This run uses the ASAP7 PDK with modified .lib files. The gates' delay, capacitance and power values were changed, so the results differ from those of the original ASAP7. The other PDK files (.lef, .gds, wire RC) are unchanged.

===== config.mk =====
export PLATFORM = asap7
export DESIGN_NAME = coarse_read_counter_flat
export DESIGN_NICKNAME = d
export VERILOG_FILES = /design/src/rtl/cdu_pkg.sv /design/src/rtl/coarse_read_counter_if.sv /design/src/rtl/coarse_switch_decode.sv /design/src/rtl/coarse_read_counter.sv /design/src/flat_wrapper.sv
export SDC_FILE = /design/constraint.sdc
export NUM_CORES = 1
export LEC_CHECK = 0
export BUFFER_PORTS_ARGS = -buffer_cell BUFx2_ASAP7_75t_R
export CORE_MARGIN = 1.5
export CORE_UTILIZATION = 62
export CORNER = WC
export DETAILED_ROUTE_END_ITERATION = 16
export PLACE_DENSITY = 0.87
export SYNTH_ARGS = -nofsm -noshare
export SYNTH_HDL_FRONTEND = slang
export SYNTH_SLANG_ARGS = --single-unit
export WC_NLDM_LIB_FILES = /design/modified/asap7sc7p5t_AO_RVT_SS_nldm_211120.lib /design/modified/asap7sc7p5t_INVBUF_RVT_SS_nldm_220122.lib /design/modified/asap7sc7p5t_OA_RVT_SS_nldm_211120.lib /design/modified/asap7sc7p5t_SIMPLE_RVT_SS_nldm_211120.lib /design/modified/asap7sc7p5t_SEQ_RVT_SS_nldm_220123.lib

===== constraint.sdc =====
# times in ps, capacitances in fF
create_clock -name clk -period 780 [get_ports clk]
set_input_delay 156 -clock clk [delete_from_list [all_inputs] [get_ports clk]]
set_output_delay 156 -clock clk [all_outputs]
set_load 2 [all_outputs]

===== src/rtl/cdu_pkg.sv =====
// -----------------------------------------------------------------------------
// cdu_pkg
// Shared types and constants for the CDU coarse loop.
//   angle_t    : 16-bit angle, 2^16 LSB = 360 degrees
//   state_t    : coarse loop FSM state (TRACK / SLEW)
//   OCTANT_MSB : top bit of the 3-bit octant field in an angle
//   AMBIG_STEP : 180-degree correction applied on a confirmed ambiguity
//   OCTANT_SW  : octant -> active-low DC1..DC8 pattern (bit k-1 drives DCk)
// -----------------------------------------------------------------------------
package cdu_pkg;

    typedef logic [15:0] angle_t;

    typedef enum logic {
        TRACK = 1'b0,
        SLEW  = 1'b1
    } state_t;

    localparam int     OCTANT_MSB = 15;
    localparam angle_t AMBIG_STEP = 16'h8000;

    // One sin switch and one cos switch are pulled low per octant.
    //   o0: DC3,DC5  o1: DC4,DC6  o2: DC2,DC6  o3: DC1,DC5
    //   o4: DC1,DC7  o5: DC2,DC8  o6: DC4,DC8  o7: DC3,DC7
    // Entry 0 is the rightmost element of the concatenation.
    localparam logic [7:0][7:0] OCTANT_SW = {
        8'hBB,  // o7
        8'h77,  // o6
        8'h7D,  // o5
        8'hBE,  // o4
        8'hEE,  // o3
        8'hDD,  // o2
        8'hD7,  // o1
        8'hEB   // o0
    };

    function automatic logic [7:0] octant_switches(input angle_t a);
        return OCTANT_SW[a[OCTANT_MSB -: 3]];
    endfunction

endpackage


===== src/rtl/coarse_read_counter_if.sv =====
// -----------------------------------------------------------------------------
// coarse_read_counter_if
// Bundles the coarse loop signals between the CDU analog side / computer
// and the read counter.
//   Inputs to the counter : sample, _TLC1H, _ADHI, fine_up, fine_dn,
//                           slew_up, load, load_val
//   Outputs from counter  : count, _DC1.._DC12, cnt_up, cnt_dn, slewing,
//                           dbg_state
// Strobe semantics: sample, fine_up, fine_dn and load are single-cycle
// strobes sampled on the rising clk edge; there is no back-pressure, every
// strobe is consumed in the cycle it is presented. _TLC1H and _ADHI are only
// meaningful in a cycle where sample is high.
// -----------------------------------------------------------------------------
interface coarse_read_counter_if;
    import cdu_pkg::*;

    logic   sample;
    logic   _TLC1H;
    logic   _ADHI;
    logic   fine_up;
    logic   fine_dn;
    logic   slew_up;
    logic   load;
    angle_t load_val;

    angle_t count;
    logic   _DC1, _DC2, _DC3, _DC4, _DC5, _DC6;
    logic   _DC7, _DC8, _DC9, _DC10, _DC11, _DC12;
    logic   cnt_up;
    logic   cnt_dn;
    logic   slewing;
    state_t dbg_state;

    // Driver side (loop electronics / computer / testbench).
    modport master (
        output sample, _TLC1H, _ADHI, fine_up, fine_dn, slew_up, load, load_val,
        input  count, _DC1, _DC2, _DC3, _DC4, _DC5, _DC6,
               _DC7, _DC8, _DC9, _DC10, _DC11, _DC12,
               cnt_up, cnt_dn, slewing, dbg_state
    );

    // Counter side.
    modport slave (
        input  sample, _TLC1H, _ADHI, fine_up, fine_dn, slew_up, load, load_val,
        output count, _DC1, _DC2, _DC3, _DC4, _DC5, _DC6,
               _DC7, _DC8, _DC9, _DC10, _DC11, _DC12,
               cnt_up, cnt_dn, slewing, dbg_state
    );

endinterface


===== src/rtl/coarse_switch_decode.sv =====
// -----------------------------------------------------------------------------
// coarse_switch_decode
// Registered decode of the read counter into the twelve active-low ladder
// switch drives. Output lags i_count by one clock.
//   clk, rst_n : clock, asynchronous active-low reset
//   i_count    : current read counter
//   o_dc_n     : active-low drives, o_dc_n[k] drives _DCk (k = 1..12)
// -----------------------------------------------------------------------------
module coarse_switch_decode
    import cdu_pkg::*;
(
    input  logic        clk,
    input  logic        rst_n,
    input  angle_t      i_count,
    output logic [12:1] o_dc_n
);

    // Decode of count = 0: octant 0 pattern, DC9 low, DC10..DC12 high.
    localparam logic [12:1] DC_RESET = {1'b1, 1'b1, 1'b1, 1'b0, 8'hEB};

    logic [12:1] w_dc_n;
    logic [12:1] r_dc_n;

    // Reference switches: DC9 follows bit 12 directly, DC10..DC12 are the
    // complements of bits 11..9.
    always_comb begin
        w_dc_n = {~i_count[9], ~i_count[10], ~i_count[11], i_count[12],
                  octant_switches(i_count)};
    end

    always_ff @(posedge clk or negedge rst_n) begin
        if (!rst_n) begin
            r_dc_n <= DC_RESET;
        end else begin
            r_dc_n <= w_dc_n;
        end
    end

    assign o_dc_n = r_dc_n;

endmodule


===== src/rtl/coarse_read_counter.sv =====
// -----------------------------------------------------------------------------
// coarse_read_counter
// Digital side of the CDU coarse loop. Holds the 16-bit angle read counter,
// drives the coarse ladder switches from it, and closes the loop on the
// sampled threshold (_TLC1H) and ambiguity (_ADHI) signals. Fine-system
// count requests are merged in while tracking.
//   clk, rst_n : clock, asynchronous active-low reset
//   bus        : coarse_read_counter_if.slave (see interface for signals)
// Parameters:
//   SLEW_DIV   : clk cycles between slew steps while slewing
//   SLEW_SHIFT : slew step is 2^SLEW_SHIFT LSB
//   CONFIRM    : consecutive asserted samples needed to slew / correct
// -----------------------------------------------------------------------------
module coarse_read_counter
    import cdu_pkg::*;
#(
    parameter int SLEW_DIV   = 16,
    parameter int SLEW_SHIFT = 6,
    parameter int CONFIRM    = 2
) (
    input  logic                  clk,
    input  logic                  rst_n,
    coarse_read_counter_if.slave  bus
);

    localparam int CW = $clog2(CONFIRM + 1);
    localparam int DW = (SLEW_DIV > 1) ? $clog2(SLEW_DIV) : 1;

    localparam logic [CW-1:0] CONFIRM_C = CW'(CONFIRM);
    localparam logic [DW-1:0] DIV_LAST  = DW'(SLEW_DIV - 1);
    localparam angle_t        SLEW_STEP = angle_t'(1) << SLEW_SHIFT;

    // Registered state
    state_t          r_state;
    logic [CW-1:0]   r_tl_cnt;
    logic [CW-1:0]   r_ad_cnt;
    logic [DW-1:0]   r_div;
    angle_t          r_count;
    logic            r_cnt_up;
    logic            r_cnt_dn;

    // Next-state values
    state_t          w_state_nxt;
    logic [CW-1:0]   w_tl_nxt;
    logic [CW-1:0]   w_ad_nxt;
    logic [DW-1:0]   w_div_nxt;
    angle_t          w_count_nxt;
    logic            w_cnt_up_nxt;
    logic            w_cnt_dn_nxt;

    // Decoded events
    logic [CW-1:0]   w_tl_inc;
    logic [CW-1:0]   w_ad_inc;
    logic            w_ad_fire;
    logic            w_slew_step;
    logic            w_fine_act;
    logic [12:1]     w_dc_n;

    // ------------------------------------------------------------------
    // Event decode
    // ------------------------------------------------------------------
    always_comb begin
        w_tl_inc    = r_tl_cnt + CW'(1);
        w_ad_inc    = r_ad_cnt + CW'(1);
        w_ad_fire   = bus.sample && bus._ADHI && (w_ad_inc == CONFIRM_C);
        w_slew_step = (r_state == SLEW) && (r_div == DIV_LAST);
        // Opposing fine requests in the same cycle cancel out.
        w_fine_act  = (r_state == TRACK) && (bus.fine_up ^ bus.fine_dn);
    end

    // ------------------------------------------------------------------
    // FSM next state, confirm counters and slew divider
    // ------------------------------------------------------------------
    always_comb begin
        w_state_nxt = r_state;
        w_tl_nxt    = r_tl_cnt;
        w_ad_nxt    = r_ad_cnt;
        w_div_nxt   = r_div;

        // Ambiguity confirm count runs in every state.
        if (bus.sample) begin
            if (bus._ADHI) begin
                w_ad_nxt = w_ad_fire ? '0 : w_ad_inc;
            end else begin
                w_ad_nxt = '0;
            end
        end

        case (r_state)
            TRACK: begin
                // Divider held clear so the first slew step lands a full
                // SLEW_DIV cycles after entering SLEW.
                w_div_nxt = '0;
                if (bus.sample) begin
                    if (bus._TLC1H) begin
                        w_tl_nxt = w_tl_inc;
                        if (w_tl_inc == CONFIRM_C) begin
                            w_state_nxt = SLEW;
                        end
                    end else begin
                        w_tl_nxt = '0;
                    end
                end
            end
            SLEW: begin
                w_div_nxt = w_slew_step ? '0 : r_div + DW'(1);
                if (bus.sample && !bus._TLC1H) begin
                    w_state_nxt = TRACK;
                    w_tl_nxt    = '0;
                end
            end
            default: begin
                w_state_nxt = TRACK;
                w_tl_nxt    = '0;
                w_div_nxt   = '0;
            end
        endcase

        // A confirmed ambiguity overrides whatever the threshold path chose.
        if (w_ad_fire) begin
            w_state_nxt = TRACK;
            w_tl_nxt    = '0;
            w_div_nxt   = '0;
        end
    end

    // ------------------------------------------------------------------
    // Counter update: load > ambiguity > slew > fine. Only fine requests
    // produce tracking pulses; the computer is resynced separately for the
    // other update sources.
    // ------------------------------------------------------------------
    always_comb begin
        w_count_nxt  = r_count;
        w_cnt_up_nxt = 1'b0;
        w_cnt_dn_nxt = 1'b0;

        if (bus.load) begin
            w_count_nxt = bus.load_val;
        end else if (w_ad_fire) begin
            w_count_nxt = r_count + AMBIG_STEP;
        end else if (w_slew_step) begin
            w_count_nxt = bus.slew_up ? (r_count + SLEW_STEP)
                                      : (r_count - SLEW_STEP);
        end else if (w_fine_act) begin
            w_count_nxt  = bus.fine_up ? (r_count + angle_t'(1))
                                       : (r_count - angle_t'(1));
            w_cnt_up_nxt = bus.fine_up;
            w_cnt_dn_nxt = bus.fine_dn;
        end
    end

    // ------------------------------------------------------------------
    // State registers
    // ------------------------------------------------------------------
    always_ff @(posedge clk or negedge rst_n) begin
        if (!rst_n) begin
            r_state  <= TRACK;
            r_tl_cnt <= '0;
            r_ad_cnt <= '0;
            r_div    <= '0;
            r_count  <= '0;
            r_cnt_up <= 1'b0;
            r_cnt_dn <= 1'b0;
        end else begin
            r_state  <= w_state_nxt;
            r_tl_cnt <= w_tl_nxt;
            r_ad_cnt <= w_ad_nxt;
            r_div    <= w_div_nxt;
            r_count  <= w_count_nxt;
            r_cnt_up <= w_cnt_up_nxt;
            r_cnt_dn <= w_cnt_dn_nxt;
        end
    end

    // ------------------------------------------------------------------
    // Ladder switch decode
    // ------------------------------------------------------------------
    coarse_switch_decode u_decode (
        .clk     (clk),
        .rst_n   (rst_n),
        .i_count (r_count),
        .o_dc_n  (w_dc_n)
    );

    // ------------------------------------------------------------------
    // Outputs
    // ------------------------------------------------------------------
    assign bus.count     = r_count;
    assign bus.cnt_up    = r_cnt_up;
    assign bus.cnt_dn    = r_cnt_dn;
    assign bus.slewing   = (r_state == SLEW);
    assign bus.dbg_state = r_state;

    assign bus._DC1  = w_dc_n[1];
    assign bus._DC2  = w_dc_n[2];
    assign bus._DC3  = w_dc_n[3];
    assign bus._DC4  = w_dc_n[4];
    assign bus._DC5  = w_dc_n[5];
    assign bus._DC6  = w_dc_n[6];
    assign bus._DC7  = w_dc_n[7];
    assign bus._DC8  = w_dc_n[8];
    assign bus._DC9  = w_dc_n[9];
    assign bus._DC10 = w_dc_n[10];
    assign bus._DC11 = w_dc_n[11];
    assign bus._DC12 = w_dc_n[12];

endmodule


===== src/flat_wrapper.sv =====
// flat-port wrapper written by rule: the top's interface ports become plain ports
module coarse_read_counter_flat import cdu_pkg::*;
#(
    parameter int SLEW_DIV   = 16,
    parameter int SLEW_SHIFT = 6,
    parameter int CONFIRM    = 2
)
  (clk, rst_n, bus_sample, bus__TLC1H, bus__ADHI, bus_fine_up, bus_fine_dn, bus_slew_up, bus_load, bus_load_val, bus_count, bus__DC1, bus__DC2, bus__DC3, bus__DC4, bus__DC5, bus__DC6, bus__DC7, bus__DC8, bus__DC9, bus__DC10, bus__DC11, bus__DC12, bus_cnt_up, bus_cnt_dn, bus_slewing, bus_dbg_state);
  coarse_read_counter_if bus_i ();
  input  logic clk;
  input  logic rst_n;
  input wire logic [$bits(bus_i.sample)-1:0] bus_sample;
  input wire logic [$bits(bus_i._TLC1H)-1:0] bus__TLC1H;
  input wire logic [$bits(bus_i._ADHI)-1:0] bus__ADHI;
  input wire logic [$bits(bus_i.fine_up)-1:0] bus_fine_up;
  input wire logic [$bits(bus_i.fine_dn)-1:0] bus_fine_dn;
  input wire logic [$bits(bus_i.slew_up)-1:0] bus_slew_up;
  input wire logic [$bits(bus_i.load)-1:0] bus_load;
  input wire logic [$bits(bus_i.load_val)-1:0] bus_load_val;
  output wire logic [$bits(bus_i.count)-1:0] bus_count;
  output wire logic [$bits(bus_i._DC1)-1:0] bus__DC1;
  output wire logic [$bits(bus_i._DC2)-1:0] bus__DC2;
  output wire logic [$bits(bus_i._DC3)-1:0] bus__DC3;
  output wire logic [$bits(bus_i._DC4)-1:0] bus__DC4;
  output wire logic [$bits(bus_i._DC5)-1:0] bus__DC5;
  output wire logic [$bits(bus_i._DC6)-1:0] bus__DC6;
  output wire logic [$bits(bus_i._DC7)-1:0] bus__DC7;
  output wire logic [$bits(bus_i._DC8)-1:0] bus__DC8;
  output wire logic [$bits(bus_i._DC9)-1:0] bus__DC9;
  output wire logic [$bits(bus_i._DC10)-1:0] bus__DC10;
  output wire logic [$bits(bus_i._DC11)-1:0] bus__DC11;
  output wire logic [$bits(bus_i._DC12)-1:0] bus__DC12;
  output wire logic [$bits(bus_i.cnt_up)-1:0] bus_cnt_up;
  output wire logic [$bits(bus_i.cnt_dn)-1:0] bus_cnt_dn;
  output wire logic [$bits(bus_i.slewing)-1:0] bus_slewing;
  output wire logic [$bits(bus_i.dbg_state)-1:0] bus_dbg_state;
  assign bus_i.sample = bus_sample;
  assign bus_i._TLC1H = bus__TLC1H;
  assign bus_i._ADHI = bus__ADHI;
  assign bus_i.fine_up = bus_fine_up;
  assign bus_i.fine_dn = bus_fine_dn;
  assign bus_i.slew_up = bus_slew_up;
  assign bus_i.load = bus_load;
  assign bus_i.load_val = bus_load_val;
  assign bus_count = bus_i.count;
  assign bus__DC1 = bus_i._DC1;
  assign bus__DC2 = bus_i._DC2;
  assign bus__DC3 = bus_i._DC3;
  assign bus__DC4 = bus_i._DC4;
  assign bus__DC5 = bus_i._DC5;
  assign bus__DC6 = bus_i._DC6;
  assign bus__DC7 = bus_i._DC7;
  assign bus__DC8 = bus_i._DC8;
  assign bus__DC9 = bus_i._DC9;
  assign bus__DC10 = bus_i._DC10;
  assign bus__DC11 = bus_i._DC11;
  assign bus__DC12 = bus_i._DC12;
  assign bus_cnt_up = bus_i.cnt_up;
  assign bus_cnt_dn = bus_i.cnt_dn;
  assign bus_slewing = bus_i.slewing;
  assign bus_dbg_state = bus_i.dbg_state;
  coarse_read_counter #(.SLEW_DIV(SLEW_DIV), .SLEW_SHIFT(SLEW_SHIFT), .CONFIRM(CONFIRM)) u_core (.clk(clk), .rst_n(rst_n), .bus(bus_i));
endmodule

===== asap7_excerpts/config.mk =====
# Excerpt of asap7/config.mk
# A value set with ?= is a default, which the design's own settings replace.
export DONT_USE_CELLS          = *x1p*_ASAP7* *xp*_ASAP7*
export DONT_USE_CELLS          += SDF* ICG*
export PLACE_DENSITY ?= 0.60
export MIN_ROUTING_LAYER       ?= M2
export MIN_CLK_ROUTING_LAYER   ?= M4
export MAX_ROUTING_LAYER       ?= M7

===== asap7_excerpts/tech.lef =====
# Excerpt of asap7/lef/asap7_tech_1x_201209.lef
LAYER M1
  TYPE ROUTING ;
  DIRECTION VERTICAL ;
  PITCH 0.036 ;
  WIDTH 0.018 ;
END M1
LAYER M2
  TYPE ROUTING ;
  DIRECTION HORIZONTAL ;
  WIDTH 0.018 ;
  PITCH 0.045 0.036 ;
END M2
LAYER M3
  TYPE ROUTING ;
  DIRECTION VERTICAL ;
  PITCH 0.036 ;
  WIDTH 0.018 ;
END M3
LAYER M4
  TYPE ROUTING ;
  DIRECTION HORIZONTAL ;
  PITCH 0.048 ;
  WIDTH 0.024 ;
END M4
LAYER M5
  TYPE ROUTING ;
  DIRECTION VERTICAL ;
  PITCH 0.048 ;
  WIDTH 0.024 ;
END M5
LAYER M6
  TYPE ROUTING ;
  DIRECTION HORIZONTAL ;
  PITCH 0.064 ;
  WIDTH 0.032 ;
END M6
LAYER M7
  TYPE ROUTING ;
  DIRECTION VERTICAL ;
  PITCH 0.064 ;
  WIDTH 0.032 ;
  TYPE ROUTING ;
  DIRECTION VERTICAL ;
END M7
# Excerpt of asap7/lef/asap7sc7p5t_28_R_1x_220121a.lef
SITE asap7sc7p5t
  CLASS CORE ;
  SIZE 0.054 BY 0.270 ;
END asap7sc7p5t

===== asap7_excerpts/setRC.tcl =====
# Excerpt of asap7/setRC.tcl
# kohm/um and fF/um, for estimates until the routed wires are extracted.
set_layer_rc -layer M2 -resistance 4.62311E-02 -capacitance 1.84542E-01
set_layer_rc -layer M3 -resistance 3.63251E-02 -capacitance 1.53955E-01
set_layer_rc -layer M4 -resistance 2.03083E-02 -capacitance 1.89434E-01
set_layer_rc -layer M5 -resistance 1.93005E-02 -capacitance 1.71593E-01
set_layer_rc -layer M6 -resistance 1.18619E-02 -capacitance 1.76146E-01
set_layer_rc -layer M7 -resistance 1.25311E-02 -capacitance 1.47030E-01
set_wire_rc -signal -resistance 3.23151E-02 -capacitance 1.73323E-01
set_wire_rc -clock -resistance 5.13971E-02 -capacitance 1.44549E-01

===== asap7_excerpts/modified/cells.lib =====
/* modified .lib: these are not the original PDK's values */
/* Excerpt of the modified library that the flow read. Cells: for some kinds of gate, the type with
   the most instances after synthesis (run 1). Some cells of the worst setup path after layout (run
   1) are included. Some of that path's arcs have their delay table, with only the index points near
   the path's slews and loads. Of an arc's conditions, only those that set its delay on the path are
   kept. Further tables are examples, with their first few index points only. All files have the
   units and conditions of the first. Everything else is left out. */
/* /design/modified/asap7sc7p5t_AO_RVT_SS_nldm_211120.lib (modified) */
library (asap7sc7p5t_AO_RVT_SS_nldm_211120) {
  delay_model : table_lookup;
  capacitive_load_unit (1,ff);
  leakage_power_unit : "1pW";
  time_unit : "1ps";
  voltage_unit : "1V";
  nom_voltage : 0.63;
  lu_table_template (delay_template_7x7_x1) {
    variable_1 : input_net_transition;
    variable_2 : total_output_net_capacitance;
  }
  cell (AO21x1_ASAP7_75t_R) {
    area : 0.08748;
    leakage_power () {
      value : 1324.32;
    }
    pin (Y) {
      direction : output;
      function : "(A1 * A2) + (B)";
      max_capacitance : 46.08;
    }
    pin (A1) {
      direction : input;
      capacitance : 0.509361;
      rise_capacitance : 0.509361;
      fall_capacitance : 0.501989;
    }
    pin (A2) {
      direction : input;
      capacitance : 0.522969;
      rise_capacitance : 0.522734;
      fall_capacitance : 0.522969;
    }
    pin (B) {
      direction : input;
      capacitance : 0.52385;
      rise_capacitance : 0.520088;
      fall_capacitance : 0.52385;
    }
  }
  cell (AO221x1_ASAP7_75t_R) {
    area : 0.1458;
    pin (Y) {
      direction : output;
      function : "(A1 * A2) + (B1 * B2) + (C)";
      max_capacitance : 46.08;
      timing () {
        related_pin : "B1";
        timing_sense : positive_unate;
        timing_type : combinational;
        when : "(A1 * !A2 * B2 * !C)";
        cell_rise (delay_template_7x7_x1) {
          index_1 ("10, 20");
          index_2 ("0.72, 1.44");
          values ( \
            "23.4109, 27.3509", \
            "25.475, 29.4044" \
          );
        }
      }
    }
    pin (A1) {
      direction : input;
      capacitance : 0.432783;
      rise_capacitance : 0.429976;
      fall_capacitance : 0.432783;
    }
    pin (A2) {
      direction : input;
      capacitance : 0.400621;
      rise_capacitance : 0.399721;
      fall_capacitance : 0.400621;
    }
    pin (B1) {
      direction : input;
      capacitance : 0.478819;
      rise_capacitance : 0.47871;
      fall_capacitance : 0.478819;
    }
    pin (B2) {
      direction : input;
      capacitance : 0.44655;
      rise_capacitance : 0.44655;
      fall_capacitance : 0.4425;
    }
    pin (C) {
      direction : input;
      capacitance : 0.443416;
      rise_capacitance : 0.439268;
      fall_capacitance : 0.443416;
    }
  }
}
/* /design/modified/asap7sc7p5t_INVBUF_RVT_SS_nldm_220122.lib (modified) */
library (asap7sc7p5t_INVBUF_RVT_SS_nldm_211120) {
  lu_table_template (delay_template_7x7_x1) {
    variable_1 : input_net_transition;
    variable_2 : total_output_net_capacitance;
  }
  cell (BUFx2_ASAP7_75t_R) {
    area : 0.0729;
    leakage_power () {
      value : 1018.39;
    }
    pin (Y) {
      direction : output;
      function : "A";
      max_capacitance : 92.16;
      timing () {
        related_pin : "A";
        timing_sense : positive_unate;
        timing_type : combinational;
        cell_rise (delay_template_7x7_x1) {
          index_1 ("5, 10");
          index_2 ("11.52, 23.04, 46.08");
          values ( \
            "34.248, 56.0596, 99.6032", \
            "35.3708, 57.135, 100.695" \
          );
        }
      }
    }
    pin (A) {
      direction : input;
      capacitance : 0.52676;
      rise_capacitance : 0.52676;
      fall_capacitance : 0.52663;
    }
  }
  cell (INVx1_ASAP7_75t_R) {
    area : 0.04374;
    leakage_power () {
      value : 685.943;
    }
    pin (Y) {
      direction : output;
      function : "!A";
      max_capacitance : 46.08;
      timing () {
        related_pin : "A";
        timing_sense : negative_unate;
        timing_type : combinational;
        cell_fall (delay_template_7x7_x1) {
          index_1 ("40, 80, 160, 320");
          index_2 ("1.44, 2.88");
          values ( \
            "20.2388, 27.4548", \
            "27.7392, 37.8639", \
            "37.728, 51.6795", \
            "51.1699, 70.7722" \
          );
        }
      }
    }
    pin (A) {
      direction : input;
      capacitance : 0.700307;
      rise_capacitance : 0.700307;
      fall_capacitance : 0.699516;
    }
  }
}
/* /design/modified/asap7sc7p5t_OA_RVT_SS_nldm_211120.lib (modified) */
library (asap7sc7p5t_OA_RVT_SS_nldm_211120) {
  lu_table_template (delay_template_7x7_x1) {
    variable_1 : input_net_transition;
    variable_2 : total_output_net_capacitance;
  }
  power_lut_template (power_template_7x7_x1) {
    variable_1 : input_transition_time;
    variable_2 : total_output_net_capacitance;
  }
  cell (OA21x2_ASAP7_75t_R) {
    area : 0.10206;
    leakage_power () {
      value : 1347.67;
    }
    pin (Y) {
      direction : output;
      function : "(A1 * B) + (A2 * B)";
      max_capacitance : 92.16;
      timing () {
        related_pin : "B";
        timing_sense : positive_unate;
        timing_type : combinational;
        when : "(A1 * !A2)";
        cell_rise (delay_template_7x7_x1) {
          index_1 ("10, 20");
          index_2 ("1.44, 2.88");
          values ( \
            "23.2421, 27.3479", \
            "25.019, 29.1326" \
          );
        }
      }
      internal_power () {
        related_pin : "B";
        when : "(!A1 * A2)";
        rise_power (power_template_7x7_x1) {
          index_1 ("5, 10");
          index_2 ("1.44, 2.88, 5.76");
          values ( \
            "0.144537, 0.150886, 0.156802", \
            "0.142514, 0.14864, 0.154658" \
          );
        }
      }
    }
    pin (A1) {
      direction : input;
      capacitance : 0.543785;
      rise_capacitance : 0.538831;
      fall_capacitance : 0.543785;
    }
    pin (A2) {
      direction : input;
      capacitance : 0.575499;
      rise_capacitance : 0.575499;
      fall_capacitance : 0.574674;
    }
    pin (B) {
      direction : input;
      capacitance : 0.563504;
      rise_capacitance : 0.563504;
      fall_capacitance : 0.55708;
    }
  }
}
/* /design/modified/asap7sc7p5t_SIMPLE_RVT_SS_nldm_211120.lib (modified) */
library (asap7sc7p5t_SIMPLE_RVT_SS_nldm_211120) {
  lu_table_template (delay_template_7x7_x1) {
    variable_1 : input_net_transition;
    variable_2 : total_output_net_capacitance;
  }
  power_lut_template (power_template_7x7_x1) {
    variable_1 : input_transition_time;
    variable_2 : total_output_net_capacitance;
  }
  cell (AND2x2_ASAP7_75t_R) {
    area : 0.08748;
    pin (Y) {
      direction : output;
      function : "(A * B)";
      max_capacitance : 92.16;
      timing () {
        related_pin : "B";
        timing_sense : positive_unate;
        timing_type : combinational;
        cell_rise (delay_template_7x7_x1) {
          index_1 ("5, 10, 20");
          index_2 ("1.44, 2.88, 5.76");
          values ( \
            "27.1572, 32.671, 42.383", \
            "28.7529, 34.2646, 43.9454", \
            "31.8765, 37.373, 47.0877" \
          );
        }
      }
    }
    pin (A) {
      direction : input;
      capacitance : 0.51462;
      rise_capacitance : 0.51462;
      fall_capacitance : 0.502727;
    }
    pin (B) {
      direction : input;
      capacitance : 0.563946;
      rise_capacitance : 0.563371;
      fall_capacitance : 0.563946;
    }
  }
  cell (AND3x1_ASAP7_75t_R) {
    area : 0.08748;
    leakage_power () {
      value : 1357.02;
    }
    pin (Y) {
      direction : output;
      function : "(A * B * C)";
      max_capacitance : 46.08;
    }
    pin (A) {
      direction : input;
      capacitance : 0.630968;
      rise_capacitance : 0.629103;
      fall_capacitance : 0.630968;
    }
    pin (B) {
      direction : input;
      capacitance : 0.587803;
      rise_capacitance : 0.587803;
      fall_capacitance : 0.577282;
    }
    pin (C) {
      direction : input;
      capacitance : 0.586894;
      rise_capacitance : 0.586894;
      fall_capacitance : 0.57434;
    }
  }
  cell (FAx1_ASAP7_75t_R) {
    area : 0.20412;
    leakage_power () {
      value : 1552;
    }
    pin (CON) {
      direction : output;
      function : "(!A * !B) + (!A * !CI) + (!B * !CI)";
      max_capacitance : 46.08;
      timing () {
        related_pin : "CI";
        timing_sense : negative_unate;
        timing_type : combinational;
        when : "(!A * B)";
        cell_rise (delay_template_7x7_x1) {
          index_1 ("20, 40, 80");
          index_2 ("2.88, 5.76");
          values ( \
            "35.5138, 57.2872", \
            "39.1679, 60.8609", \
            "46.4844, 68.3839" \
          );
        }
      }
    }
    pin (SN) {
      direction : output;
      function : "(A * B * !CI) + (A * !B * CI) + (!A * B * CI) + (!A * !B * !CI)";
      max_capacitance : 46.08;
    }
    pin (A) {
      direction : input;
      capacitance : 1.78231;
      rise_capacitance : 1.78231;
      fall_capacitance : 1.77881;
    }
    pin (B) {
      direction : input;
      capacitance : 1.95016;
      rise_capacitance : 1.94908;
      fall_capacitance : 1.95016;
    }
    pin (CI) {
      direction : input;
      capacitance : 1.47987;
      rise_capacitance : 1.47499;
      fall_capacitance : 1.47987;
    }
  }
  cell (NAND2x1_ASAP7_75t_R) {
    area : 0.08748;
    leakage_power () {
      value : 499.751;
    }
    pin (Y) {
      direction : output;
      function : "(!A) + (!B)";
      max_capacitance : 46.08;
      timing () {
        related_pin : "A";
        timing_sense : negative_unate;
        timing_type : combinational;
        cell_rise (delay_template_7x7_x1) {
          index_1 ("5, 10, 20");
          index_2 ("0.72, 1.44");
          values ( \
            "14.0395, 18.4912", \
            "15.5816, 20.0715", \
            "18.8996, 23.3623" \
          );
        }
      }
    }
    pin (A) {
      direction : input;
      capacitance : 1.01739;
      rise_capacitance : 1.01739;
      fall_capacitance : 0.981662;
    }
    pin (B) {
      direction : input;
      capacitance : 1.01689;
      rise_capacitance : 1.01679;
      fall_capacitance : 1.01689;
    }
  }
  cell (NOR2x1_ASAP7_75t_R) {
    area : 0.08748;
    leakage_power () {
      value : 1244.33;
    }
    pin (Y) {
      direction : output;
      function : "(!A * !B)";
      max_capacitance : 46.08;
      timing () {
        related_pin : "A";
        timing_sense : negative_unate;
        timing_type : combinational;
        cell_rise (delay_template_7x7_x1) {
          index_1 ("5, 10, 20");
          index_2 ("0.72, 1.44, 2.88");
          values ( \
            "7.25124, 9.6693, 14.4526", \
            "8.09994, 10.5359, 15.3389", \
            "9.56914, 12.0233, 16.8555" \
          );
        }
      }
    }
    pin (A) {
      direction : input;
      capacitance : 1.04363;
      rise_capacitance : 1.01353;
      fall_capacitance : 1.04363;
    }
    pin (B) {
      direction : input;
      capacitance : 1.06078;
      rise_capacitance : 1.06078;
      fall_capacitance : 1.05886;
    }
  }
  cell (OR3x1_ASAP7_75t_R) {
    area : 0.08748;
    leakage_power () {
      value : 745.079;
    }
    pin (Y) {
      direction : output;
      function : "(A) + (B) + (C)";
      max_capacitance : 46.08;
    }
    pin (A) {
      direction : input;
      capacitance : 0.609589;
      rise_capacitance : 0.609589;
      fall_capacitance : 0.608767;
    }
    pin (B) {
      direction : input;
      capacitance : 0.567102;
      rise_capacitance : 0.559783;
      fall_capacitance : 0.567102;
    }
    pin (C) {
      direction : input;
      capacitance : 0.567681;
      rise_capacitance : 0.557764;
      fall_capacitance : 0.567681;
    }
  }
  cell (OR5x1_ASAP7_75t_R) {
    area : 0.11664;
    pin (Y) {
      direction : output;
      function : "(A) + (B) + (C) + (D) + (E)";
      max_capacitance : 46.08;
      timing () {
        related_pin : "B";
        timing_sense : positive_unate;
        timing_type : combinational;
        cell_rise (delay_template_7x7_x1) {
          index_1 ("40, 80");
          index_2 ("0.72, 1.44");
          values ( \
            "31.7745, 36.1242", \
            "40.5543, 45.0327" \
          );
        }
      }
    }
    pin (A) {
      direction : input;
      capacitance : 0.536194;
      rise_capacitance : 0.536194;
      fall_capacitance : 0.533883;
    }
    pin (B) {
      direction : input;
      capacitance : 0.48256;
      rise_capacitance : 0.475638;
      fall_capacitance : 0.48256;
    }
    pin (C) {
      direction : input;
      capacitance : 0.480845;
      rise_capacitance : 0.471834;
      fall_capacitance : 0.480845;
    }
    pin (D) {
      direction : input;
      capacitance : 0.482266;
      rise_capacitance : 0.471652;
      fall_capacitance : 0.482266;
    }
    pin (E) {
      direction : input;
      capacitance : 0.523554;
      rise_capacitance : 0.511842;
      fall_capacitance : 0.523554;
    }
  }
  cell (TIEHIx1_ASAP7_75t_R) {
    area : 0.04374;
    leakage_power () {
      value : 0.643256;
    }
    pin (H) {
      direction : output;
      function : "1";
    }
  }
  cell (XNOR2x2_ASAP7_75t_R) {
    area : 0.16038;
    leakage_power () {
      value : 1574.38;
    }
    pin (Y) {
      direction : output;
      function : "(A * B) + (!A * !B)";
      max_capacitance : 92.16;
      timing () {
        related_pin : "A";
        timing_sense : positive_unate;
        timing_type : combinational;
        when : "B";
        cell_rise (delay_template_7x7_x1) {
          index_1 ("5, 10, 20");
          index_2 ("1.44, 2.88, 5.76");
          values ( \
            "25.1362, 29.7751, 37.7903", \
            "26.1794, 30.8199, 38.8359", \
            "28.2354, 32.8674, 40.8859" \
          );
        }
      }
      internal_power () {
        related_pin : "B";
        when : "!A";
        rise_power (power_template_7x7_x1) {
          index_1 ("5, 10");
          index_2 ("1.44, 2.88, 5.76");
          values ( \
            "0.296043, 0.300266, 0.304355", \
            "0.293334, 0.297469, 0.301573" \
          );
        }
      }
    }
    pin (A) {
      direction : input;
      capacitance : 1.07361;
      rise_capacitance : 1.07264;
      fall_capacitance : 1.07361;
    }
    pin (B) {
      direction : input;
      capacitance : 1.02196;
      rise_capacitance : 1.02196;
      fall_capacitance : 0.920641;
    }
  }
}
/* /design/modified/asap7sc7p5t_SEQ_RVT_SS_nldm_220123.lib (modified) */
library (asap7sc7p5t_SEQ_RVT_SS_nldm_220123) {
  lu_table_template (delay_template_7x7) {
    variable_1 : input_net_transition;
    variable_2 : total_output_net_capacitance;
  }
  power_lut_template (passive_power_template_7x1) {
    variable_1 : input_transition_time;
  }
  cell (DFFASRHQNx1_ASAP7_75t_R) {
    area : 0.37908;
    leakage_power () {
      value : 2082.28;
    }
    pin (QN) {
      direction : output;
      function : "IQN";
      max_capacitance : 46.08;
      timing () {
        related_pin : "CLK";
        timing_sense : non_unate;
        timing_type : rising_edge;
        cell_rise (delay_template_7x7) {
          index_1 ("5, 10, 20");
          index_2 ("0.72, 1.44, 2.88");
          values ( \
            "41.4761, 45.948, 53.3634", \
            "42.4892, 46.9692, 54.3825", \
            "44.5343, 49.0186, 56.4328" \
          );
        }
      }
    }
    pin (CLK) {
      direction : input;
      capacitance : 0.381904;
      rise_capacitance : 0.381904;
      fall_capacitance : 0.381388;
      internal_power () {
        when : "(!D * !RESETN * !SETN * !QN)";
        rise_power (passive_power_template_7x1) {
          index_1 ("5, 10");
          values ( \
            "0.129483, 0.128525" \
          );
        }
      }
    }
    pin (D) {
      direction : input;
      capacitance : 0.464474;
      rise_capacitance : 0.464474;
      fall_capacitance : 0.45909;
    }
    pin (RESETN) {
      direction : input;
      capacitance : 0.619542;
      rise_capacitance : 0.619542;
      fall_capacitance : 0.616938;
    }
    pin (SETN) {
      direction : input;
      capacitance : 0.903241;
      rise_capacitance : 0.903241;
      fall_capacitance : 0.902792;
    }
    ff (IQN,IQNN) {
      clear : "!SETN";
      clocked_on : "CLK";
      next_state : "!D";
      preset : "!RESETN";
    }
  }
}

(results with the modified .lib)
Cells and area after synthesis (run 1), for the excerpt's cell types
{ "synth_cell_usage": {"columns": ["cell_type", "count", "total_area_um2"], "rows": [
  ["INVx1", 45, 1.968],
  ["DFFASRHQNx1", 39, 14.784],
  ["OA21x2", 29, 2.960],
  ["BUFx2", 29, 2.114],
  ["AO21x1", 22, 1.925],
  ["AND3x1", 17, 1.487],
  ["NAND2x1", 17, 1.487],
  ["XNOR2x2", 16, 2.566],
  ["OR3x1", 15, 1.312],
  ["AO221x1", 8, 1.166],
  ["OR5x1", 8, 0.933],
  ["AND2x2", 8, 0.700],
  ["NOR2x1", 5, 0.437],
  ["FAx1", 2, 0.408],
  ["TIEHIx1", 1, 0.044],
  ["types not in the excerpt (21)", 88, 10.614],
  ["total", 349, 44.906]
]} }

Worst setup path after layout (run 1), arc by arc
Extracted parasitics: loads include the wires, and delays are computed at the effective capacitance, not at the whole load.
{ "layout_launch": {"path_type": "in2reg", "port_arrival_ps": 156.0} }
{ "layout_path_arcs": {"columns": ["cell_type", "pins", "edge_in_out", "wire_delay_in_ps", "input_slew_ps", "output_load_fF", "cell_delay_ps", "out_arrival_ps"], "rows": [
  ["BUFx2", "A -> Y", "rise -> rise", 0.0, 0.1, 22.47, 50.2, 206.2],
  ["INVx1", "A -> Y", "rise -> fall", 3.3, 106.1, 2.13, 36.4, 245.9],
  ["FAx1", "CI -> CON", "fall -> rise", 0.1, 40.5, 5.07, 55.6, 301.6],
  ["AND3x1", "C -> Y", "rise -> rise", 0.5, 103.0, 2.37, 61.0, 363.1],
  ["AND5x1", "D -> Y", "rise -> rise", 0.2, 43.4, 2.41, 74.2, 437.5],
  ["OR5x1", "B -> Y", "rise -> rise", 0.2, 49.0, 0.64, 33.3, 471.0],
  ["AND2x2", "B -> Y", "rise -> rise", 0.0, 14.3, 1.71, 31.1, 502.1],
  ["OA21x2", "A2 -> Y", "rise -> rise", 0.0, 19.7, 0.55, 21.8, 524.0],
  ["AO221x1", "B1 -> Y", "rise -> rise", 0.0, 11.8, 0.60, 23.1, 547.2],
  ["OA21x2", "B -> Y", "rise -> rise", 0.0, 13.8, 0.53, 21.3, 568.5]
]} }
{ "layout_capture": {"t_arrival_ps": 568.5, "required_time_ps": 807.1, "slack_ps": 238.5} }

(results with the modified .lib)
==> summary.md, run 1 <==
| Metric | Value |
|---|---|
| Status | `complete, no violations` |
| Fin Setup TNS | `0 ps` |
| Antenna viol nets, final | `0` |
| FP Rows | `31` |
| Kind of critical path | `input pin to flop` |
| Ports | `57` |
| Mapped Area | `44.91 um^2` |
| Final setup fails | `0` |
| CORE AREA | `70.96 um^2` |
| Pre-antenna DRT Iters | `4` |
| Relative slew slack | `50.23%` |
| Largest net degree at the start of global routing | `40` |
| Fmax | `1847 MHz` |
| Vias | `3,523` |
| RSZ-0062 raised after global routing | `no` |
| Die W | `11.51 um` |
| Synth top area cells | `DFFASRHQNx1 (33%), OA21x2 (6.6%), XNOR2x2 (5.7%)` |
| Crit start category | `input pin` |
| Clk Tree Root Cell | `BUFx2` |
| Util after Layout | `71.56%` |
| Synth Instances | `349` |
| Routed WL | `920 um` |
| CTS clk-pin slew, worst paths | `34 ps` |
| Die area | `132.5 um^2` |
| First-pass GRT wire length | `1499 um` |
| Num CTS Buffers | `5` |
| DR WL/cell | `1.905 um` |
| N_diodes | `0` |
| Yosys cell types | `36` |
| Count of final hold-check violations | `0` |
| Reg2Reg Depth | `9` |
| Seq cells post-synth | `39` |
| Resize count post-CTS | `0` |
| Max Cap Viol | `0` |
| Final critical-path required period | `541.5 ps` |
| Sequential area share after synthesis | `32.92%` |
| Leak Pwr | `286.5 nW` |
| Initial Util | `63.28%` |
| Final Net Count | `447` |
| Share of cells above drive strength 1 | `33.49%` |
| CTS tree | `done` |
| Tightest Pin Transition | `159.3 ps` |
| Share of the synthesized area in the top cell type | `32.92%` |
| Hold Crit Class | `flop to flop` |
| Post-synth ARST share | `100.0%` |
| Post-CTS Setup Inserts | `0` |
| Final Max Tran Viols | `0` |
| Fillers | `435` |
| Largest buffer count on any clock path | `2` |
| Worst Path Max Fanout | `26` |
| IO buf count | `56` |
| Critical Path Sink Type | `flop` |
| Final worst-path cycle share | `69.42%` |
| Ys Warns | `1` |
| Clock sink count | `39` |
| Detailed-route DRC error count | `0` |
| CP arrival | `569 ps` |
| Clock Latency Late Sink | `48 ps` |
| Vias per cell | `7.294` |
| Post-cts hold buffer count | `0` |
| P per Cell Area | `3522 mW/mm^2` |
| Post-synth top cells | `INVx1 (45), DFFASRHQNx1 (39), BUFx2 (29), OA21x2 (29), AO21x1 (22)` |
| Synth area leader | `DFFASRHQNx1` |
| Ys flop type | `DFFASRHQNx1` |
| Top-count cell post-synth | `INVx1` |
| Detail Placement HPWL | `672.7 um` |
| Detailed router's first-iteration violation count | `97` |
| Max IR drop VDD | `0.8553 mV` |
| H-tree depth | `2` |
| Final Wtd Congestion | `0.5801` |
| Worst Hold Depth | `1` |
| GRT Util Overall | `8.363%` |
| Vias in the first global route | `3,185` |
| Crit path required time | `807 ps` |
| GRT Residual Overflow | `0` |
| Area grow syn2layout | `13.09%` |
| Mean Syn Cell Area | `0.1287 um^2` |
| Setup Skew | `5.843 ps` |
| Die Height | `11.51 um` |
metal layers:
metal	wire, um	up-vias	share of wire (%)	track usage [%]
M1	-	1326	-	-
M2	306	1886	33	18.18
M3	464	271	50	17.41
M4	114	40	12	2.377
M5	36	0	3.9	2.699
M6	0	0	0	0
M7	0	-	0	0
worst max-delay path: stages:
cell and delay (ps):
BUFx2 50, INVx1 36, FAx1 56, AND3x1 61, AND5x1 74, OR5x1 33
AND2x2 31, OA21x2 22, AO221x1 23, OA21x2 21
power by group:
| group | internal, mW | leakage (nW) | switching, mW | total [mW] |
|---|---|---|---|---|
| clock | 0.00502 | 5.98 | 0.0162 | 0.0213 |
| combinational | 0.0464 | 232 | 0.0499 | 0.0965 |
| sequential | 0.0352 | 48.6 | 0.0259 | 0.0611 |
kinds of logic (layout without fill, tap and decap cells):
group           after synthesis  in the layout  share of synthesized area, %
simple gates                102            102                         21.79
compound gates               99             99                         24.77
buf+inv                      80            114                         10.19
flops                        39             39                         32.92
xor+xnor                     26             26                         9.318
fa+ha+maj                     2              2                        0.9091
other cells                   1             39                       0.09740
layout by cell type, fill, tap and decap left out, types with 9 or more instances in the layout:
| cell type | Yosys | layout |
|---|---|---|
| OA21x2 | 29 | 29 |
| TIEHIx1 | 1 | 39 |
| INVx1 | 45 | 45 |
| DFFASRHQNx1 | 39 | 39 |
| XOR2x2 | 9 | 9 |
| NAND2x1 | 17 | 17 |
| BUFx2 | 29 | 62 |
| AO21x1 | 22 | 22 |
| AND4x1 | 11 | 11 |
| OR4x1 | 14 | 14 |
| XNOR2x2 | 16 | 16 |
| OR3x1 | 15 | 15 |
| AND3x1 | 17 | 17 |
| OAI21x1 | 10 | 10 |
sequential cells by signal, summed over array words and instances (netlist names):
signal                  count
u_core.bus.dbg_state        1
u_core.r_div                4
u_core.bus.count           16
u_core.bus.cnt_dn           1
u_core.r_tl_cnt             2
u_core.bus.cnt_up           1
u_core.r_ad_cnt             2
u_core.u_decode.o_dc_n     12
final cells by class:
class | instances | area, um^2 | share of cell area [%]
timing repair buffer | 57 | 4.155 | 8.183
clock inverter | 3 | 0.2333 | 0.4594
tap | 62 | 1.808 | 3.560
clock buffer | 5 | 0.3645 | 0.7178
tie | 39 | 1.706 | 3.359
sequential | 39 | 14.78 | 29.11
inverter | 49 | 2.231 | 4.393
multi-input combinational | 229 | 25.50 | 50.22
path summary, 6_finish.rpt:
| kind | startpoint | endpoint | slack (ps) |
|---|---|---|---|
| setup / recovery | bus_fine_up | u_core.bus.count[14] | 239 |
| hold / removal | u_core.r_tl_cnt[0] | u_core.r_tl_cnt[0] | 54 |
| setup reg to reg | u_core.bus.count[0] | u_core.bus.count[14] | 333 |
| hold reg to reg | u_core.r_tl_cnt[0] | u_core.r_tl_cnt[0] | 54 |
| max in group asynchronous | rst_n | u_core.u_decode.o_dc_n[8] | 585 |
| min in group asynchronous | rst_n | u_core.bus.count[9] | 139 |
metrics by stage:
| step | setup slack, ps | std cells | power [mW] | hold WS [ps] | cell area, um^2 |
|---|---|---|---|---|---|
| after floorplan | 227.7 | 387 | 0.1413 | 41.60 | 46.57 |
| after global placement | 202.9 | 475 | 0.1563 | 53.16 | 50.18 |
| after detailed placement | 193.8 | 475 | 0.1578 | 54.70 | 50.18 |
| after CTS | 240.5 | 483 | 0.1787 | 53.78 | 50.78 |
| after global routing | 227.4 | 483 | 0.1866 | 56.70 | 50.78 |
| final | 238.5 | 483 | 0.1788 | 54.31 | 50.78 |
(Power assumes the default switching activity.)
==> run 2, diff against run 1 <==
Settings changed: CORE_UTILIZATION 62 to 52, PLACE_DENSITY 0.87 to 0.79.
Clock period 780 ps to 460 ps, I/O delays scaled along.
(results with the modified .lib)
==> run 2 against run 1 <==
Compared with the run above: sequential share of layout area down 0.98 points; clock power increased by 130%; hold slack better by 1.8 ps; first-iteration DRC count rose by 28%; setup slack worse by 180 ps; wire length up 5.7%; clock skew fell by 0.44 ps; critical path depth did not move; critical path type is now flop to flop.
==> summary.md, run 2 (same netlist as run 1, synthesis figures left out) <==
| Metric | Value |
|---|---|
| Placed Instances | `493 (was 475)` |
| CP arrival | `432 ps (was 569 ps)` |
| Max IR drop VDD | `1.809 mV (was 0.8553 mV)` |
| Leak Pwr | `301.2 nW (was 286.5 nW)` |
| Slowest-stage cell, CP | `DFFASRHQNx1 (was AND5x1)` |
| Routed WL | `972 um (was 920 um)` |
| Max reg flops | `16 (unchanged)` |
| Max Cap Viol | `0 (unchanged)` |
| Clock Latency Late Sink | `47 ps (was 48 ps)` |
| Antenna viol nets, final | `0 (unchanged)` |
| Crit path top cell by count | `INVx1 (was OA21x2)` |
| Tot Pwr | `322.2 uW (was 178.8 uW)` |
| Fmax | `2482 MHz` |
| Hold Crit Class | `flop to flop (unchanged)` |
| Crit path required time | `489 ps (was 807 ps)` |
| Die Height | `12.29 um (was 11.51 um)` |
| Global-route track usage on M2 | `17.98% (was 18.18%)` |
| Ordered list of cells on the worst path | `INVx1 > FAx1 > BUFx2 > INVx1 > AND5x1 > NOR2x1 > OR5x1 > AND3x1 > OAI21x1 > AO21x1 (was BUFx2 > INVx1 > FAx1 > AND3x1 > AND5x1 > OR5x1 > AND2x2 > OA21x2 > AO221x1 > OA21x2)` |
| Largest net degree at the start of global routing | `40 (unchanged)` |
| M4 usage | `2.090% (was 2.377%)` |
| Most frequent cells in the layout | `BUFx2 (76), INVx1 (44), DFFASRHQNx1 (39), TIEHIx1 (39), OA21x2 (29) (was BUFx2 (62), INVx1 (45), DFFASRHQNx1 (39), TIEHIx1 (39), OA21x2 (29))` |
| Initial Util | `54.58% (was 63.28%)` |
| Die W | `12.29 um (was 11.51 um)` |
| Critical Path Max Stage Delay | `74 ps (about the same)` |
| Final worst-path cycle share | `87.57%` |
| Detailed router's first-iteration violation count | `124 (was 97)` |
| N_diodes | `0 (unchanged)` |
| Status | `complete, no violations (unchanged)` |
| Hold path startpoint | `u_core.bus.count[9] (was u_core.r_tl_cnt[0])` |
| Ports | `57 (unchanged)` |
| Crit start category | `flop (was input pin)` |
| Post-CTS Setup Inserts | `0 (unchanged)` |
| Crit path from | `u_core.bus.count[0] (was bus_fine_up)` |
| CORE AREA | `82.27 um^2 (was 70.96 um^2)` |
| Relative slew slack | `52.71% (was 50.23%)` |
| GRT Residual Overflow | `0 (unchanged)` |
| Resize count post-CTS | `0 (unchanged)` |
| Most common cell after layout, fill and taps aside | `BUFx2 (unchanged)` |
| WP buf/inv | `3 (was 2)` |
| Clk Tree Root Cell | `BUFx2 (unchanged)` |
| Vias in the first global route | `3,200 (was 3,185)` |
| M2 WL | `353 um (was 306 um)` |
| Vias | `3,590 (was 3,523)` |
| Largest buffer count on any clock path | `2 (unchanged)` |
| M4 wire len | `98 um (was 114 um)` |
| Detail Placement HPWL | `733.8 um (was 672.7 um)` |
| P per Cell Area | `6133 mW/mm^2 (was 3522 mW/mm^2)` |
| Share of cells above drive strength 1 | `36.32% (was 33.49%)` |
| Detailed-route DRC error count | `0 (unchanged)` |
| RR Startpoint | `u_core.bus.count[0] (unchanged)` |
| Num CTS Buffers | `5 (unchanged)` |
| IO buf count | `56 (unchanged)` |
| CTS tree | `done (unchanged)` |
| Final Instance Area | `52.55 um^2 (was 50.78 um^2)` |
| RSZ-0062 raised after global routing | `no (unchanged)` |
| Setup Skew | `5.407 ps (was 5.843 ps)` |
| Die area | `151.1 um^2 (was 132.5 um^2)` |
| H-tree depth | `2 (unchanged)` |
| Count of final hold-check violations | `0 (unchanged)` |
| Global route hottest layer | `M2 (unchanged)` |
| Fin Setup TNS | `0 ps (unchanged)` |
| CTS clk-pin slew, worst paths | `32 ps (was 34 ps)` |
| Delay-heaviest family, CP | `simple AND/OR/NAND/NOR gates (unchanged)` |
| Fin cells | `501 (was 483)` |
| Tightest Pin Transition | `151.3 ps (was 159.3 ps)` |
| M3 WL post-DR | `491 um (was 464 um)` |
| Worst Path Max Fanout | `8 (was 26)` |
| Kind of critical path | `flop to flop (was input pin to flop)` |
| DR WL/cell | `1.940 um (was 1.905 um)` |
| Final Max Tran Viols | `0 (unchanged)` |
| Area grow syn2layout | `17.01% (was 13.09%)` |
| Clock sink count | `39 (unchanged)` |
| Final Net Count | `461 (was 447)` |
| Vias per cell | `7.166 (was 7.294)` |
| First-pass GRT wire length | `1574 um (was 1499 um)` |
| Final Wtd Congestion | `0.5624 (was 0.5801)` |
| Placed inst area | `51.54 um^2 (was 50.18 um^2)` |
| Pre-antenna DRT Iters | `6 (was 4)` |
| Post-cts hold buffer count | `0 (unchanged)` |
| M3 global-route usage | `16.09% (was 17.41%)` |
| Critical Path Sink Type | `flop (unchanged)` |
| GRT Util Overall | `7.846% (was 8.363%)` |
| Final critical-path required period | `402.8 ps` |
| FP Rows | `33 (was 31)` |
| Final setup fails | `0 (unchanged)` |
## run 2: cell count changes in the layout (fill, tap and decap cells not counted), sizes merged
cell,delta
INV,-2
BUF,+16
## run 2: layout make-up
cell class              count  area, um^2
clock buffers               7      0.9477
clock inverters             1     0.05832
fillers                   452       29.73
inverters                  49       2.260
multi-input cells         229       25.69
flip-flops and latches     39       14.78
well taps                  66       1.925
tie cells                  39       1.706
repair buffers             71       5.176
## run 2: worst paths after layout
check	end	slack, ps	cells after the start
max	u_core.bus.count[12]	57	10
min	u_core.u_decode.o_dc_n[12]	56	0
max reg2reg	u_core.bus.count[12]	57	10
min reg2reg	u_core.u_decode.o_dc_n[12]	56	0
max in group asynchronous	u_core.u_decode.o_dc_n[12]	330	1
min in group asynchronous	u_core.r_ad_cnt[1]	79	1
## run 2: worst reg2reg max path, stage delays in order, from the launching register on
cell and delay (ps):
DFFASRHQNx1 74, INVx1 36, FAx1 23, BUFx2 26
INVx1 17, AND5x1 62, NOR2x1 16, OR5x1 69
AND3x1 33, OAI21x1 13, AO21x1 17
## run 2: layer usage
metal,vias up,share of wire (%)
M7,-,0
M6,0,0
M5,0,2.8
M4,34,10
M3,245,51
M2,1957,36
M1,1354,-
## run 2: power by group
part           total, mW  switching (mW)  internal [mW]  leakage [nW]
Sequential        0.0907          0.0310         0.0596          48.6
Combinational      0.182           0.100         0.0819           242
Clock             0.0491          0.0260         0.0231          10.1
## run 2: per-stage QoR
stage,utilization [%],worst slack (ps),hold WS (ps)
after floorplan,-,5.669,41.60
after global placement,62.64,55.20,53.91
after detailed placement,62.64,48.98,55.38
after CTS,63.87,60.17,55.64
after global routing,63.87,43.91,58.90
final,63.87,57.17,56.11
==> run 3, diff against run 2 <==
Settings changed: CORE_MARGIN 1.5 to 0.5.
(results with the modified .lib)
==> run 3 against run 2 <==
Compared with the run above: clock-buffer cell count stayed put; critical path type unchanged; clock skew is 0.84 ps higher; critical path depth is 1 lower; clock power is 26% lower; register-to-register slack worse by 6 ps; sequential power is 0.6% lower; largest cell class unchanged; cell area is 0.55% lower; final cell count is 0.40% higher; setup slack worse by 5.8 ps; utilization is 2.2 points lower; flip-flop and latch count stayed put; non-clock buffer count stayed put.
==> summary.md, run 3 (same netlist as run 1, synthesis figures left out) <==
| Metric | Value |
|---|---|
| Status | `complete, no violations (unchanged)` |
| WP buf/inv | `1 (was 3)` |
| Die Height | `10.29 um (was 12.29 um)` |
| P per Cell Area | `5898 mW/mm^2 (was 6133 mW/mm^2)` |
| Final critical-path required period | `408.6 ps (was 402.8 ps)` |
| Tightest Pin Transition | `156.0 ps (was 151.3 ps)` |
| Vias | `3,634 (was 3,590)` |
| Pre-antenna DRT Iters | `4 (was 6)` |
| Placed Instances | `495 (was 493)` |
| Crit path required time | `487 ps (was 489 ps)` |
| Clock Latency Late Sink | `46 ps (was 47 ps)` |
| CTS clk-pin slew, worst paths | `30 ps (was 32 ps)` |
| Critical Path Sink Type | `flop (unchanged)` |
| Die area | `105.9 um^2 (was 151.1 um^2)` |
| CORE AREA | `84.77 um^2 (was 82.27 um^2)` |
| Final Wtd Congestion | `0.5839 (was 0.5624)` |
| Fin Setup TNS | `0 ps (unchanged)` |
| Kind of critical path | `flop to flop (unchanged)` |
| Post-CTS Setup Inserts | `0 (unchanged)` |
| Hold Crit Class | `flop to flop (unchanged)` |
| Num CTS Buffers | `5 (unchanged)` |
| Slowest-stage cell, CP | `DFFASRHQNx1 (unchanged)` |
| Vias in the first global route | `3,340 (was 3,200)` |
| Largest net degree at the start of global routing | `40 (unchanged)` |
| N_diodes | `0 (unchanged)` |
| IO buf count | `56 (unchanged)` |
| Crit start category | `flop (unchanged)` |
| Relative slew slack | `51.25% (was 52.71%)` |
| GRT Residual Overflow | `0 (unchanged)` |
| RSZ-0062 raised after global routing | `no (unchanged)` |
| DR WL/cell | `1.805 um (was 1.940 um)` |
| Most common cell after layout, fill and taps aside | `BUFx2 (unchanged)` |
| Vias per cell | `7.225 (was 7.166)` |
| Ordered list of cells on the worst path | `INVx1 > FAx1 > AND3x2 > AND5x2 > OR5x1 > AND2x2 > OA21x2 > AO221x1 > OA21x2 (was INVx1 > FAx1 > BUFx2 > INVx1 > AND5x1 > NOR2x1 > OR5x1 > AND3x1 > OAI21x1 > AO21x1)` |
| FP Rows | `34 (was 33)` |
| Fin cells | `503 (was 501)` |
| Largest buffer count on any clock path | `2 (unchanged)` |
| Count of final hold-check violations | `0 (unchanged)` |
| Detailed router's first-iteration violation count | `67 (was 124)` |
| Final Max Tran Viols | `0 (unchanged)` |
| CP arrival | `436 ps (was 432 ps)` |
| Global-route track usage on M2 | `23.68% (was 17.98%)` |
| Max reg flops | `16 (unchanged)` |
| First-pass GRT wire length | `1501 um (was 1574 um)` |
| Final setup fails | `0 (unchanged)` |
| Ports | `57 (unchanged)` |
| Fmax | `2447 MHz (was 2482 MHz)` |
| Share of cells above drive strength 1 | `36.32% (unchanged)` |
| Final worst-path cycle share | `88.83% (was 87.57%)` |
| Initial Util | `52.98% (was 54.58%)` |
| Worst Path Max Fanout | `8 (unchanged)` |
| Crit path top cell by count | `OA21x2 (was INVx1)` |
| Max Cap Viol | `0 (unchanged)` |
| Clock sink count | `39 (unchanged)` |
| M4 usage | `2.926% (was 2.090%)` |
| GRT Util Overall | `10.65% (was 7.846%)` |
| Post-cts hold buffer count | `0 (unchanged)` |
| Resize count post-CTS | `0 (unchanged)` |
| Routed WL | `908 um (was 972 um)` |
| Detail Placement HPWL | `674.5 um (was 733.8 um)` |
| Most frequent cells in the layout | `BUFx2 (77), INVx1 (44), DFFASRHQNx1 (39), TIEHIx1 (39), OA21x2 (29) (was BUFx2 (76), INVx1 (44), DFFASRHQNx1 (39), TIEHIx1 (39), OA21x2 (29))` |
| CTS tree | `done (unchanged)` |
| Critical Path Max Stage Delay | `69 ps (was 74 ps)` |
| Setup Skew | `6.245 ps (was 5.407 ps)` |
| H-tree depth | `2 (unchanged)` |
| Detailed-route DRC error count | `0 (unchanged)` |
| Die W | `10.29 um (was 12.29 um)` |
| Antenna viol nets, final | `0 (unchanged)` |
| Leak Pwr | `296.9 nW (was 301.2 nW)` |
| Clk Tree Root Cell | `BUFx2 (unchanged)` |
| Max IR drop VDD | `1.549 mV (was 1.809 mV)` |
| Delay-heaviest family, CP | `simple AND/OR/NAND/NOR gates (unchanged)` |
| Area grow syn2layout | `16.36% (was 17.01%)` |
| Global route hottest layer | `M2 (unchanged)` |
| M3 global-route usage | `22.70% (was 16.09%)` |
| Final Net Count | `461 (unchanged)` |
run 3: path summary, 6_finish.rpt:
check                           slack [ps]                start                         to  cells after the start
worst max-delay path                    51  u_core.bus.count[0]       u_core.bus.count[14]                      9
worst min-delay path                    54   u_core.r_tl_cnt[0]         u_core.r_tl_cnt[0]                      1
worst max register to register          51  u_core.bus.count[0]       u_core.bus.count[14]                      9
worst min register to register          54   u_core.r_tl_cnt[0]         u_core.r_tl_cnt[0]                      1
max in group asynchronous              323                rst_n  u_core.u_decode.o_dc_n[7]                      1
min in group asynchronous               78                rst_n        u_core.bus.count[6]                      1
run 3: stage by stage:
step	power, mW	setup slack [ps]	utilization, %	area, um^2	hold WS (ps)
after global placement	0.2688	37.96	60.87	51.60	53.63
after floorplan	0.2402	5.669	-	46.85	41.60
after CTS	0.3085	50.53	61.64	52.25	53.60
after global routing	0.3220	35.25	61.64	52.25	56.85
after detailed placement	0.2716	34.44	60.87	51.60	53.74
final	0.3082	51.38	61.64	52.25	54.42
run 3: area by class of cell:
cell class,instances,area (um^2)
clock inverter,1,0.07290
tie,39,1.706
fill,514,32.51
multi-input combinational,229,25.69
inverter,49,2.260
timing repair buffer,71,5.176
clock buffer,7,0.5832
sequential,39,14.78
tap,68,1.983
run 3: power by group:
group | total (mW) | internal, mW | switching (mW) | leakage [nW]
Sequential | 0.0902 | 0.0597 | 0.0305 | 48.6
Combinational | 0.182 | 0.0816 | 0.0997 | 243
Clock | 0.0365 | 0.0117 | 0.0247 | 5.61
run 3: layer usage:
layer	routed length [um]	up-vias
M6	0	0
M2	315	2003
M3	483	238
M5	22	0
M1	-	1356
M4	87	37
M7	0	-
